### src/rtl/uart_rx_fifo.sv
`default_nettype none
// ============================================================================
//  Module      : uart_rx_fifo
//  Description : Receive-side buffer between a UART receiver and its consumer.
//                A small ingest FSM captures one character per RX_DV high
//                period into a first-word fall-through FIFO. It acknowledges
//                the upstream receiver with a one-cycle RX_CLR_DV pulse.
//                Characters arriving while the FIFO is full are dropped, still
//                acknowledged, and flagged on the sticky OVERRUN output.
//  Ports       : CLK, RST            - clock, synchronous active-high reset
//                RX_DATA, RX_DV      - character and data-valid from receiver
//                RX_CLR_DV           - one-cycle acknowledge to receiver
//                POP, DOUT           - consumer read strobe, head character
//                EMPTY, FULL, COUNT  - FIFO occupancy
//                OVERRUN, CLR_OVR    - sticky drop flag and its clear
//  Revision    : 1.0 - initial release
// ============================================================================
module uart_rx_fifo #(
    parameter int BITS       = 8,
    parameter int DEPTH_LOG2 = 3
) (
    input  logic                  CLK,
    input  logic                  RST,
    input  logic [BITS-1:0]       RX_DATA,
    input  logic                  RX_DV,
    output logic                  RX_CLR_DV,
    input  logic                  POP,
    output logic [BITS-1:0]       DOUT,
    output logic                  EMPTY,
    output logic                  FULL,
    output logic [DEPTH_LOG2:0]   COUNT,
    output logic                  OVERRUN,
    input  logic                  CLR_OVR
);

    localparam int                  c_DEPTH      = 1 << DEPTH_LOG2;
    localparam logic [DEPTH_LOG2:0] c_FULL_COUNT = {1'b1, {DEPTH_LOG2{1'b0}}};
    localparam logic [DEPTH_LOG2:0] c_CNT_ONE    = {{DEPTH_LOG2{1'b0}}, 1'b1};
    localparam logic [DEPTH_LOG2-1:0] c_PTR_ONE  = {{(DEPTH_LOG2-1){1'b0}}, 1'b1};

    localparam logic [1:0] c_ST_IDLE = 2'd0;
    localparam logic [1:0] c_ST_ACK  = 2'd1;
    localparam logic [1:0] c_ST_WAIT = 2'd2;

    logic [1:0]            r_state;
    logic [1:0]            w_state_nxt;
    logic [BITS-1:0]       r_mem [c_DEPTH];
    logic [DEPTH_LOG2-1:0] r_wr_ptr;
    logic [DEPTH_LOG2-1:0] r_rd_ptr;
    logic [DEPTH_LOG2:0]   r_count;
    logic                  r_overrun;

    logic                  w_empty;
    logic                  w_full;
    logic                  w_pop;
    logic                  w_space;
    logic                  w_wr;
    logic                  w_drop;
    logic                  w_clr_dv;

    assign w_empty = (r_count == '0);
    assign w_full  = (r_count == c_FULL_COUNT);
    // A pop on an empty FIFO is ignored entirely.
    assign w_pop   = POP && !w_empty;
    // A full FIFO still has room when the head leaves in the same cycle.
    assign w_space = !w_full || w_pop;

    // ------------------------------------------------------------------
    // Ingest FSM
    // ------------------------------------------------------------------
    always_ff @(posedge CLK) begin
        if (RST) begin
            r_state <= c_ST_IDLE;
        end else begin
            r_state <= w_state_nxt;
        end
    end

    always_comb begin
        w_state_nxt = r_state;
        w_wr        = 1'b0;
        w_drop      = 1'b0;
        w_clr_dv    = 1'b0;
        case (r_state)
            c_ST_IDLE: begin
                if (RX_DV) begin
                    // Dropped characters are acknowledged too so the
                    // receiver never stalls.
                    if (w_space) begin
                        w_wr = 1'b1;
                    end else begin
                        w_drop = 1'b1;
                    end
                    w_state_nxt = c_ST_ACK;
                end
            end
            c_ST_ACK: begin
                w_clr_dv    = 1'b1;
                w_state_nxt = c_ST_WAIT;
            end
            c_ST_WAIT: begin
                // Wait for the DV level to fall so one high period yields
                // at most one character.
                if (!RX_DV) begin
                    w_state_nxt = c_ST_IDLE;
                end
            end
            default: begin
                w_state_nxt = c_ST_IDLE;
            end
        endcase
    end

    // ------------------------------------------------------------------
    // FIFO storage (contents intentionally not reset)
    // ------------------------------------------------------------------
    always_ff @(posedge CLK) begin
        if (!RST && w_wr) begin
            r_mem[r_wr_ptr] <= RX_DATA;
        end
    end

    always_ff @(posedge CLK) begin
        if (RST) begin
            r_wr_ptr <= '0;
            r_rd_ptr <= '0;
            r_count  <= '0;
        end else begin
            if (w_wr) begin
                r_wr_ptr <= r_wr_ptr + c_PTR_ONE;
            end
            if (w_pop) begin
                r_rd_ptr <= r_rd_ptr + c_PTR_ONE;
            end
            case ({w_wr, w_pop})
                2'b10:   r_count <= r_count + c_CNT_ONE;
                2'b01:   r_count <= r_count - c_CNT_ONE;
                default: r_count <= r_count;
            endcase
        end
    end

    // Set wins over clear so a drop is never lost to a coincident clear.
    always_ff @(posedge CLK) begin
        if (RST) begin
            r_overrun <= 1'b0;
        end else if (w_drop) begin
            r_overrun <= 1'b1;
        end else if (CLR_OVR) begin
            r_overrun <= 1'b0;
        end
    end

    // ------------------------------------------------------------------
    // Outputs
    // ------------------------------------------------------------------
    assign RX_CLR_DV = w_clr_dv;
    assign DOUT      = w_empty ? '0 : r_mem[r_rd_ptr];
    assign EMPTY     = w_empty;
    assign FULL      = w_full;
    assign COUNT     = r_count;
    assign OVERRUN   = r_overrun;

endmodule
`default_nettype wire

### config.mk
export PLATFORM = asap7
export DESIGN_NAME = uart_rx_fifo
export DESIGN_NICKNAME = d
export VERILOG_FILES = /design/src/rtl/uart_rx_fifo.sv
export SDC_FILE = /design/constraint.sdc
export NUM_CORES = 1
export LEC_CHECK = 0
export ABC_AREA = 1
export BUFFER_PORTS_ARGS = -buffer_cell BUFx4_ASAP7_75t_R
export CAP_MARGIN = 15
export CELL_PAD_IN_SITES_DETAIL_PLACEMENT = 0
export CELL_PAD_IN_SITES_GLOBAL_PLACEMENT = 2
export CORE_MARGIN = 1
export CORE_UTILIZATION = 40
export CORNER = TC
export CTS_CLUSTER_SIZE = 16
export DETAILED_ROUTE_END_ITERATION = 16
export PLACE_DENSITY_LB_ADDON = 0.2
export SETUP_SLACK_MARGIN = 50.0
export SYNTH_ARGS = -nofsm -noshare
export SYNTH_HDL_FRONTEND = slang
export SYNTH_SLANG_ARGS = --single-unit
### constraint.sdc
# times in ps, capacitances in fF
create_clock -name CLK -period 390 [get_ports CLK]
set_input_delay 19.5 -clock CLK [delete_from_list [all_inputs] [get_ports CLK]]
set_output_delay 19.5 -clock CLK [all_outputs]
set_load 2 [all_outputs]
* After elaboration in Yosys (flattened, before gate mapping)
Memories as Yosys holds them, arrays and structs flattened. A register that Yosys moved wholly into a read port is not among the register bits.
Cells that the tools add are included.
** Storage, ports and cells
- Memories :: 1
- Logic and storage cells :: 46
- Register bits :: 13
- Memory bits (read-only) :: 0
- Input port bits :: 13
- Output and inout port bits :: 16
- Memory bits (writable) :: 64
- Latch bits :: 0
** Cells by class
- Bitwise logic cells :: 0
- Equal/unequal tests :: 7
- Reduce and logical (&&, ||, !) cells :: 11
- Muxes and demuxes :: 18
- $lt $le $gt $ge :: 0
- $add $sub $neg :: 4
- $mul :: 0
- Divide/modulo/power cells :: 0
- Shift-type cells :: 0
** Memory list
- r_mem :: depth 8, bits a word 8, rd ports 1, clocked after memory_dff 1, write ports 1, RTL line 47 : logic [BITS-1:0] r_mem [c_DEPTH];
** Operator list (count)
- two-way mux 1 bit :: 11
- two-way mux 8 bit :: 1
- case mux 4 bit (2 select lines) :: 1
- adder 3 x 1 -> 3 bit (second input constant) :: 2
- two-way mux 3 bit :: 2
- case mux 2 bit (3 select lines) :: 1
- adder 4 x 1 -> 4 bit (second input constant) :: 1
- equality test 2 x 1 -> 1 bit (second input constant) :: 2
- equality test 2 bit (second input constant) :: 2
- equality test 4 bit (second input constant) :: 1
- zero test 4 bit :: 1
- two-way mux 2 bit :: 2
- inequality test 2 bit (second input constant) :: 2
- nonzero test 2 bit :: 2
- subtractor 4 x 1 -> 4 bit (second input constant) :: 1
- zero test 1 bit :: 3
- logical AND 1 bit :: 2
- zero test 2 bit :: 1
- AND reduction 2 bit :: 1
- logical OR 1 bit :: 1

* Logic depth before layout (Yosys ltp)
Gate-level depths: netlist of run 1.
- Word-level depth :: 10
- Depth in mapped cells :: 12
- Depth with buffers taken out :: 12

* Least setup slack after synthesis of run 1
OpenSTA, ideal clock, no wires.
- Path type :: flip-flop to flip-flop
- Start :: register r_count[2], in the netlist COUNT[2]
- End :: register r_count[2], in the netlist COUNT[2]
- Setup time :: 20.7 ps
- Period minus slack after synthesis :: 331.3 ps
- Buffers on the path :: 0
- Data required time :: 369.3 ps
- Setup slack :: 58.7 ps
- Arrival :: 310.6 ps
- Stages on the path, launching flop included :: 13
- Cell sequence :: DFFHQNx1 -> NAND2x1 -> OAI21x1 -> INVx1 -> NAND2x1 -> INVx1 -> FAx1 -> INVx1 -> AOI21x1 -> NOR2x1 -> NAND2x1 -> OAI21x1 -> NOR2x1
** On the way
- Longest elaborated chain between the ends :: 9
- Elaborated cells between the ends (all ways) :: 15
- Classes of those cells :: add/sub (2); eq/ne (3); mux (4); reduce/logical (6)
** Ends and longest elaborated chain
- start, declared :: RTL line 50 : logic [DEPTH_LOG2:0] r_count;
- start signal, assigned :: RTL line 136 : 2'b10: r_count <= r_count + c_CNT_ONE;
- start signal, assigned :: RTL line 137 : 2'b01: r_count <= r_count - c_CNT_ONE;
- start signal, assigned :: RTL line 138 : default: r_count <= r_count;
- zero test 4 bit :: RTL line 61 : assign w_empty = (r_count == '0);
- zero test 1 bit :: RTL line 64 : assign w_pop = POP && !w_empty;
- logical AND 1 bit :: RTL line 64
- logical OR 1 bit :: RTL line 66 : assign w_space = !w_full || w_pop;
- two-way mux 1 bit :: RTL line 89 : if (w_space) begin
- two-way mux 1 bit :: RTL line 86 : if (RX_DV) begin
- two-way mux 1 bit :: RTL line 84 : case (r_state)
- equality test 2 x 1 -> 1 bit or equality test 2 bit (tied branches) :: RTL line 135 : case ({w_wr, w_pop})
- case mux 4 bit (2 select lines) or nonzero test 2 bit (tied branches)
Parallel ways exist; a longest one is shown, timed or not.
A chain may end at the register's enable or synchronous reset.

==> impl_metrics.env, run 1 <==
export IMPL_status="completed"
export IMPL_synth_area_per_cell_sq_um=0.126
export IMPL_fin_tns_setup_ps=0
export IMPL_ys_ff_latch=80
export IMPL_yosys_warnings=1
export IMPL_cp_num_cells=6
export IMPL_crit_chain="INVx1 > AO21x1 > AO21x1 > AO21x1 > AOI21x1 > BUFx4"
export IMPL_die_width_microns=13.9
export IMPL_reg2reg_depth=12
export IMPL_root_buffer="BUFx4"
export IMPL_cp_common_cell="AO21x1"
export IMPL_clk_pin_slew_ps=23
export IMPL_finalNetCount=512
export IMPL_powerDensity_nw_per_um2=13400
export IMPL_port_buffers=28
export IMPL_worst_slew_pin_slew_ps=122
export IMPL_grt_util_all_layers=0.0786
export IMPL_rsz0062_at_grt="yes"
export IMPL_relSlewSlack=0.618
export IMPL_yosys_area_top_type="DFFHQNx1"
export IMPL_fin_crit_sh=0.841
export IMPL_io_pins=29
export IMPL_dp_hpwl_microns=838
export IMPL_die_area_sq_um=194
export IMPL_grt_overflow=0
export IMPL_h_tree_depth=3
export IMPL_min_path_cells=3
export IMPL_syn_instance_count=451
export IMPL_routed_via_density=6.84
export IMPL_drv_slew=0
export IMPL_cp_arrival_ps=308
export IMPL_final_layout_size_suffix_gt1_frac=0.231
export IMPL_cp_required_ps=371
export IMPL_p_leak_nw=56.8
export IMPL_drc=0
export IMPL_final_common_cell="AO21x1"
export IMPL_clk_latency_ps=64
export IMPL_routed_wl_microns=1220
export IMPL_postLayoutCoreUtil=0.465
export IMPL_core_area_sq_um=138
export IMPL_cp_num_buf_inv=2
export IMPL_vias=4026
export IMPL_clock_fmax_mhz=3050
export IMPL_ir_worst_vdd_v=0.00275
export IMPL_final_cell_mix="AO21x1, DFFHQNx1, NAND2x1"
export IMPL_cap_viol_max_count=0
export IMPL_grt_max_degree=33
export IMPL_crit_fanout=16
export IMPL_ys_seq_area_frac=0.411
export IMPL_clock_path_buffers=2
export IMPL_ant_nets=0
export IMPL_antenna_cells=0
export IMPL_critPathTopFamily="compound AO/OA/AOI/OAI gates"
export IMPL_die_h_microns=13.9
export IMPL_final_hold_viol_count=0
export IMPL_grt_pass1_vias=3630
export IMPL_start_util=0.412
export IMPL_synth_top_area_frac=0.411
export IMPL_cp_end_kind="output pin"
export IMPL_grt_pass1_wl_microns=1890
export IMPL_cpPeakStageDelay_ps=57
export IMPL_dr_pass1_iters=3
export IMPL_synth_area_sq_um=56.8
export IMPL_cts_buffers=9
export IMPL_setup_viol=0
export IMPL_placementRows=43
export IMPL_skew_ps=4.09
export IMPL_synthTopCellsByArea="DFFHQNx1, AO21x1, NAND2x1, OR3x1, NOR2x1"
export IMPL_syn_num_nets=465
export IMPL_syn_to_final_growth_pct=12.9
export IMPL_synthDistinctLibCells=25
export IMPL_finalCriticalPeriod_ps=328
export IMPL_place_congestion=0.538
export IMPL_start_kind="register"
export IMPL_slowest_stage="DFFHQNx1"
export IMPL_cts_sinks=80
export IMPL_avgRoutedWirePerCell_microns=2.08
export IMPL_crit_type="register to output pin"
export IMPL_cts_tree="built"
export IMPL_min_path_type="primary input to register"
export IMPL_drt_iter0_drc=89
export IMPL_num_fill_cells=752
export IMPL_min_delay_start="RX_DATA[3]"
export IMPL_r2r_start="COUNT[3]$_SDFFE_PP0P_"
==> through the flow <==
stage                     hold slack [ps]  cells  cell area (sq um)  power (mW)  worst slack, ps
after floorplan                      27.7    451               56.8       0.641             58.7
after global placement               51.8    549               60.7       0.721             48.2
after detailed placement             51.3    549               60.7       0.721             41.4
after CTS                            1.13    577               63.0       0.857             54.5
after global routing                0.617    589               64.1       0.889             48.4
final                                3.43    589               64.1       0.858             62.2
==> where the power goes <==
part	leakage (nW)	internal (mW)	switching, mW
clock network	1.62	0.0611	0.0796
logic	37.6	0.174	0.179
registers	17.6	0.330	0.0337
==> per-layer routing <==
layer	share of wire	track usage	wire length, microns	up-vias
M6	0	0	0	0
M2	0.43	0.185	530	2229
M7	0	0	0	-
M1	-	-	-	1615
M3	0.48	0.152	590	154
M4	0.061	0.0211	75	28
M5	0.023	0.0250	28	0
==> cell usage after synthesis <==
| cell type | number |
|---|---|
| AND2x2 | 4 |
| AND3x1 | 4 |
| AO21x1 | 134 |
| AO21x2 | 4 |
| AO32x1 | 1 |
| AOI21x1 | 13 |
| BUFx12f | 1 |
| BUFx2 | 17 |
| BUFx3 | 2 |
| BUFx6f | 3 |
| DFFHQNx1 | 80 |
| FAx1 | 1 |
| INVx1 | 33 |
| INVx3 | 1 |
| INVx4 | 1 |
| NAND2x1 | 44 |
| NAND2x2 | 7 |
| NAND3x2 | 1 |
| NOR2x1 | 26 |
| NOR2x2 | 6 |
| NOR3x1 | 1 |
| OA21x2 | 14 |
| OAI21x1 | 16 |
| OR3x1 | 36 |
| XOR2x2 | 1 |
==> layout make-up <==
class	instances	area [sq um]	area share
timing repair buffer	59	5.38	0.0839
inverter	35	1.62	0.0252
multi-input combinational	313	29.8	0.465
tap	86	2.51	0.0391
sequential	80	23.3	0.364
clock buffer	16	1.47	0.0230
==> registers in the layout (all words and copies together), names as in the netlist, named ones only <==
name	flops
r_mem	64
OVERRUN	1
r_state	2
r_rd_ptr	3
r_wr_ptr	3
COUNT	4
==> worst paths after layout <==
| path | to | slack [ps] |
|---|---|---|
| worst max-delay path | DOUT[3] | 62 |
| worst min-delay path | r_mem[3][3]$_DFFE_PP_ | 3 |
| worst max register to register | COUNT[2]$_SDFFE_PP0P_ | 69 |
| worst min register to register | r_mem[0][2]$_DFFE_PP_ | 63 |
==> logic make-up (layout without fill, tap and decap cells) <==
group / Yosys count / after routing / share of synthesized area
DFF: 80 / 80 / 0.411
and+or+nand+nor: 129 / 129 / 0.217
adders and majority gates: 1 / 1 / 0.00359
AOI/OAI and AO/OA: 182 / 182 / 0.300
buffers and inverters: 58 / 110 / 0.0655
xor gates and xnor gates: 1 / 1 / 0.00282
==> worst register-to-register path: cells and delay by family, from the launching register on <==
kind	cells	stage delay [ps]
fa+ha+maj	1	34
buf+inv	3	57
flops	1	71
compound gates	3	63
simple gates	5	86
==> timing repair <==
item / CTS / global route
hold buffers: 11 / 8
endpoints found under the hold margin: 38 / 12
pin swaps: 0 / 2
setup endpoints to repair: 1 / 23
resized for setup: 1 / 3
setup buffers: 1 / 4
Power figures use the tool's default switching activity.
==> run 2: changes to the inputs <==
==> constraint.sdc (replaced) <==
# times in ps, capacitances in fF
create_clock -name CLK -period 320 [get_ports CLK]
set_input_delay 16 -clock CLK [delete_from_list [all_inputs] [get_ports CLK]]
set_output_delay 16 -clock CLK [all_outputs]
set_load 2 [all_outputs]
==> run 2 against run 1 <==
Sequential power rose by 23%. Via count rose by 8.2%. Final area rose by 11%. Sequential cell count did not move. First-iteration DRC count rose by 15%. Clock skew rose by 0.11 ps. Worst hold slack improved by 3.6 ps. Highest routed layer unchanged. Utilization rose by 5.2 points. Routed wire length rose by 14%. Critical endpoint unchanged. Sequential share of layout area fell by 3.7 points. Largest cell class unchanged.
==> impl_metrics.env, run 2 (synthesized netlist as in run 1, its figures left out) <==
export IMPL_status="completed"
export IMPL_skew_ps=4.20
export IMPL_final_cell_mix="AO21x1, DFFHQNx1, NAND2x1"
export IMPL_root_buffer="BUFx4"
export IMPL_crit_type="register to output pin"
export IMPL_slowest_stage="DFFHQNx1"
export IMPL_dp_hpwl_microns=901
export IMPL_die_area_sq_um=194
export IMPL_grt_util_all_layers=0.0892
export IMPL_cp_num_buf_inv=2
export IMPL_fin_tns_setup_ps=0
export IMPL_h_tree_depth=3
export IMPL_dp_worst_setup_slack_ps=10.2
export IMPL_grt_overflow=0
export IMPL_pwr_share_clk=0.199
export IMPL_syn_to_final_growth_pct=25.6
export IMPL_drv_slew=0
export IMPL_cp_required_ps=304
export IMPL_dr_pass1_iters=3
export IMPL_clk_latency_ps=66
export IMPL_reg2reg_depth=12
export IMPL_finalCriticalPeriod_ps=313
export IMPL_die_width_microns=13.9
export IMPL_cp_common_cell="AO21x1"
export IMPL_routed_via_density=6.88
export IMPL_final_hold_viol_count=0
export IMPL_avgRoutedWirePerCell_microns=2.21
export IMPL_hold_end="r_mem[6][5]$_DFFE_PP_"
export IMPL_finalNetCount=556
export IMPL_seqCellArea_sq_um=23.3
export IMPL_setup_viol=0
export IMPL_cp_end_kind="output pin"
export IMPL_timing_rr_end="r_mem[3][6]$_DFFE_PP_"
export IMPL_cts_buffers=9
export IMPL_core_area_sq_um=138
export IMPL_largest_reg_flops=64
export IMPL_ant_nets=0
export IMPL_vias=4357
export IMPL_min_delay_start="RX_DATA[5]"
export IMPL_cpPeakStageDelay_ps=64
export IMPL_num_fill_cells=702
export IMPL_cp_arrival_ps=297
export IMPL_grt_pass1_wl_microns=2110
export IMPL_final_layout_size_suffix_gt1_frac=0.320
export IMPL_final_common_cell="AO21x1"
export IMPL_place_congestion=0.547
export IMPL_grt_max_degree=33
export IMPL_cts_tree="built"
export IMPL_regMostFlops="r_mem"
export IMPL_io_pins=29
export IMPL_combPwrFrac=0.424
export IMPL_crit_chain="BUFx6f > AO21x1 > AO21x1 > AO21x1 > AOI21x1 > BUFx4f"
export IMPL_cap_viol_max_count=0
export IMPL_start_kind="register"
export IMPL_powerDensity_nw_per_um2=16600
export IMPL_placementRows=43
export IMPL_p_leak_nw=71.4
export IMPL_die_h_microns=13.9
export IMPL_min_path_type="primary input to register"
export IMPL_power_internal_mw=0.775
export IMPL_reg2reg_slack_ps=33
export IMPL_switching_share=0.344
export IMPL_drc=0
export IMPL_power_frac_seq=0.377
export IMPL_clock_fmax_mhz=3200
export IMPL_critPathTopFamily="compound AO/OA/AOI/OAI gates"
export IMPL_ir_worst_vdd_v=0.00463
export IMPL_routed_wl_microns=1400
export IMPL_grt_pass1_vias=3824
export IMPL_clk_pin_slew_ps=27
export IMPL_fin_crit_sh=0.978
export IMPL_cts_sinks=80
export IMPL_r2r_start="COUNT[2]$_SDFFE_PP0P_"
export IMPL_worst_slew_pin_slew_ps=101
export IMPL_clock_path_buffers=2
export IMPL_switching_power_mw=0.407
export IMPL_min_path_cells=4
export IMPL_crit_fanout=32
export IMPL_antenna_cells=0
export IMPL_setup_ws_ps=7.12
export IMPL_multi_input_area_sq_um=30.7
export IMPL_port_buffers=28
export IMPL_drt_iter0_drc=102
export IMPL_rsz0062_at_grt="yes"
export IMPL_relSlewSlack=0.683
export IMPL_start_util=0.412
[run 2: changes by cell type in the layout (fill, tap and decap cells not counted), sizes merged]
cell,before,now
NOR2,32,33
BUF,75,110
NAND2,51,52
INV,35,42
[run 2: final cells by class]
type                    count  area share
clock buffers              11      0.0251
clock inverters             5     0.00552
inverters                  35      0.0243
multi-input cells         315       0.431
flip-flops and latches     80       0.327
well taps                  86      0.0352
repair buffers             99       0.149
repair inverters            2     0.00307
[run 2: what timing repair did]
action,CTS,global route
pin swaps,11,43
endpoints found under the setup margin,59,68
endpoints found under the hold margin,39,0
setup buffers,12,18
hold buffers,23,0
gates resized for setup,30,37
gates cloned,4,5
[run 2: worst max path at each step]
stage | start | endpoint | slack [ps] | cells after the start
global route | register | DOUT[3] | -0.7 | 6
finish | register | DOUT[3] | 7 | 6
detailed placement | COUNT[3]$_SDFFE_PP0P_ | COUNT[2]$_SDFFE_PP0P_ | 10 | 12
floorplan | COUNT[2]$_SDFFE_PP0P_ | COUNT[2]$_SDFFE_PP0P_ | -0.6 | 12
global placement | COUNT[3]$_SDFFE_PP0P_ | COUNT[2]$_SDFFE_PP0P_ | 16 | 12
CTS | register | DOUT[6] | 10 | 7
[run 2: worst reg2reg max path: stages, from the launching register on]
cell and delay [ps]:
DFFHQNx1 57, BUFx3 23, BUFx6f 16, NAND2x2 11, NOR2x2 13, NAND2x2 19
NAND2x2 18, BUFx3 23, BUFx6f 19, NOR2x2 16, BUFx6f 28, NOR2x1 16
AO21x2 26
[run 2: power groups by stage]
| stage | clock network, mW | logic [mW] | registers, mW |
|---|---|---|---|
| 5_1_grt | 0.244 | 0.522 | 0.450 |
| 6_report | 0.235 | 0.501 | 0.446 |
| 2_1_floorplan | 0 | 0.328 | 0.454 |
| 4_1_cts | 0.237 | 0.484 | 0.444 |
| 3_3_place_gp | 0 | 0.431 | 0.457 |
| 3_5_place_dp | 0 | 0.431 | 0.457 |
[run 2: per-layer routing]
layer,vias up,wire (microns),share of wire,GRT usage
M6,0,0,0,0
M7,-,0,0,0
M2,2408,574,0.41,0.209
M3,217,689,0.49,0.178
M5,0,26,0.019,0.0225
M1,1705,-,-,-
M4,27,109,0.078,0.0252
[run 2: metrics by stage]
step / power (mW) / hold WS [ps] / cell area, sq um / util / cells
floorplan: 0.782 / 24.2 / 56.9 / - / 451
CTS: 1.16 / 5.25 / 67.4 / 0.489 / 610
global placement: 0.888 / 48.0 / 61.3 / 0.444 / 555
finish: 1.18 / 7.08 / 71.3 / 0.517 / 633
global route: 1.22 / 5.45 / 71.3 / 0.517 / 633
detailed placement: 0.889 / 47.9 / 61.3 / 0.444 / 555
==> run 3: changes to the inputs <==
--- a/config.mk
+++ b/config.mk
@@ -7,7 +7,7 @@
 export LEC_CHECK = 0
 export ABC_AREA = 1
 export BUFFER_PORTS_ARGS = -buffer_cell BUFx4_ASAP7_75t_R
-export CAP_MARGIN = 15
+export CAP_MARGIN = 20
 export CELL_PAD_IN_SITES_DETAIL_PLACEMENT = 0
 export CELL_PAD_IN_SITES_GLOBAL_PLACEMENT = 2
 export CORE_MARGIN = 1
@@ -16,7 +16,7 @@
 export CTS_CLUSTER_SIZE = 16
 export DETAILED_ROUTE_END_ITERATION = 16
 export PLACE_DENSITY_LB_ADDON = 0.2
-export SETUP_SLACK_MARGIN = 50.0
+export SETUP_SLACK_MARGIN = 20.0
 export SYNTH_ARGS = -nofsm -noshare
 export SYNTH_HDL_FRONTEND = slang
 export SYNTH_SLANG_ARGS = --single-unit
==> run 3 against run 2 <==
Non-clock buffer count down 16. First-iteration DRC count down 8.8%. Sequential power about the same. Clock skew down 0.49 ps. Global-route usage down 0.62 points. Maximum frequency up 2.3%. Sequential cell count unchanged. Routed wire length down 6.7%. Setup slack better by 7.1 ps. Utilization down 3.4 points. Combinational power down 4%. Count of clock-buffer cells in the layout up 2. Critical endpoint is now DOUT[2]. Highest routed layer unchanged.
==> impl_metrics.env, run 3 (synthesized netlist as in run 1, its figures left out) <==
export IMPL_status="completed"
export IMPL_dr_pass1_iters=3
export IMPL_cp_required_ps=304
export IMPL_ant_nets=0
export IMPL_die_h_microns=13.9
export IMPL_regMostFlops="r_mem"
export IMPL_placementRows=43
export IMPL_p_leak_nw=60.8
export IMPL_final_cells=611
export IMPL_die_width_microns=13.9
export IMPL_routed_via_density=6.79
export IMPL_antenna_cells=0
export IMPL_min_path_type="primary input to register"
export IMPL_cts_buffers=9
export IMPL_h_tree_depth=3
export IMPL_skew_ps=3.70
export IMPL_drc=0
export IMPL_crit_fanout=5
export IMPL_cp_arrival_ps=290
export IMPL_setup_viol=0
export IMPL_setup_ws_ps=14.2
export IMPL_cts_tree="built"
export IMPL_grt_max_degree=33
export IMPL_grt_util_all_layers=0.0830
export IMPL_dp_worst_setup_slack_ps=21.9
export IMPL_cap_viol_max_count=0
export IMPL_clk_pin_slew_ps=23
export IMPL_clock_path_buffers=2
export IMPL_seqCellArea_sq_um=23.3
export IMPL_fin_crit_sh=0.956
export IMPL_start_kind="register"
export IMPL_powerDensity_nw_per_um2=16600
export IMPL_grt_overflow=0
export IMPL_dp_cells=557
export IMPL_die_area_sq_um=194
export IMPL_crit_type="register to output pin"
export IMPL_clk_latency_ps=63
export IMPL_cts_sinks=80
export IMPL_rsz0062_at_grt="yes"
export IMPL_start_util=0.412
export IMPL_finalCriticalPeriod_ps=306
export IMPL_num_fill_cells=715
export IMPL_cp_end_kind="output pin"
export IMPL_multi_input_area_sq_um=29.9
export IMPL_grt_pass1_vias=3708
export IMPL_postLayoutCoreUtil=0.483
export IMPL_final_layout_size_suffix_gt1_frac=0.269
export IMPL_vias=4146
export IMPL_clock_fmax_mhz=3270
export IMPL_root_buffer="BUFx4"
export IMPL_core_area_sq_um=138
export IMPL_largest_reg_flops=64
export IMPL_io_pins=29
export IMPL_final_cell_mix="AO21x1, DFFHQNx1, NAND2x1"
export IMPL_drt_iter0_drc=93
export IMPL_holdWs_ps=9.57
export IMPL_routed_wl_microns=1310
export IMPL_grt_pass1_wl_microns=1970
export IMPL_dp_hpwl_microns=892
export IMPL_syn_to_final_growth_pct=17.4
export IMPL_final_hold_viol_count=0
export IMPL_drv_slew=0
export IMPL_relSlewSlack=0.663
export IMPL_finalNetCount=537
export IMPL_place_congestion=0.544
export IMPL_worst_slew_pin_slew_ps=108
export IMPL_final_common_cell="AO21x1"
export IMPL_avgRoutedWirePerCell_microns=2.14
export IMPL_port_buffers=28
export IMPL_ir_worst_vdd_v=0.00396
==> run 3: layout make-up <==
type                       count  share of cell area
sequential                    80               0.350
timing repair buffer          83               0.116
multi-input combinational    314               0.449
clock buffer                  13              0.0221
tap                           86              0.0376
inverter                      35              0.0247
==> run 3: final timing paths <==
| check | slack (ps) | end | from | depth (start not counted) |
|---|---|---|---|---|
| worst max register to register | 30 | r_mem[5][7]$_DFFE_PP_ | COUNT[2]$_SDFFE_PP0P_ | 9 |
| worst min-delay path | 10 | r_mem[6][0]$_DFFE_PP_ | RX_DATA[0] | 4 |
| worst min register to register | 62 | r_mem[0][5]$_DFFE_PP_ | r_mem[0][5]$_DFFE_PP_ | 2 |
| worst max-delay path | 14 | DOUT[2] | register | 7 |
==> run 3: per-layer routing <==
metal	up-vias	wire, microns	track usage
M1	1663	-	-
M2	2293	563	0.193
M3	157	633	0.164
M4	33	76	0.0193
M5	0	32	0.0278
M6	0	0	0
M7	-	0	0
==> run 3: power breakdown <==
part           total (mW)  leakage, nW  switching, mW  internal (mW)
clock network       0.179         1.82         0.0959         0.0829
logic               0.483         41.3          0.236          0.247
registers           0.445         17.7         0.0430          0.402
==> run 3: timing repair <==
action,CTS,global route
setup buffers,2,6
setup endpoints to repair,9,10
gates resized for setup,24,3
pin swaps,10,8
endpoints found under the hold margin,39,8
hold buffers,24,5
gates cloned,3,1
==> run 3: through the flow <==
stage	TNS (ps)	area [sq um]	power [mW]
finish	0	66.6	1.11
global route	0	66.6	1.14
CTS	0	65.5	1.09
detailed placement	0	61.4	0.890
global placement	0	61.4	0.890
floorplan	-0.627	56.8	0.782
==> run 3: worst max-delay path, stage by stage (launching register included) <==
cell	delay, ps
DFFHQNx1	63
INVx2	24
BUFx6f	25
AO21x1	21
AO21x1	27
AO21x1	25
AOI21x1	17
BUFx4f	24
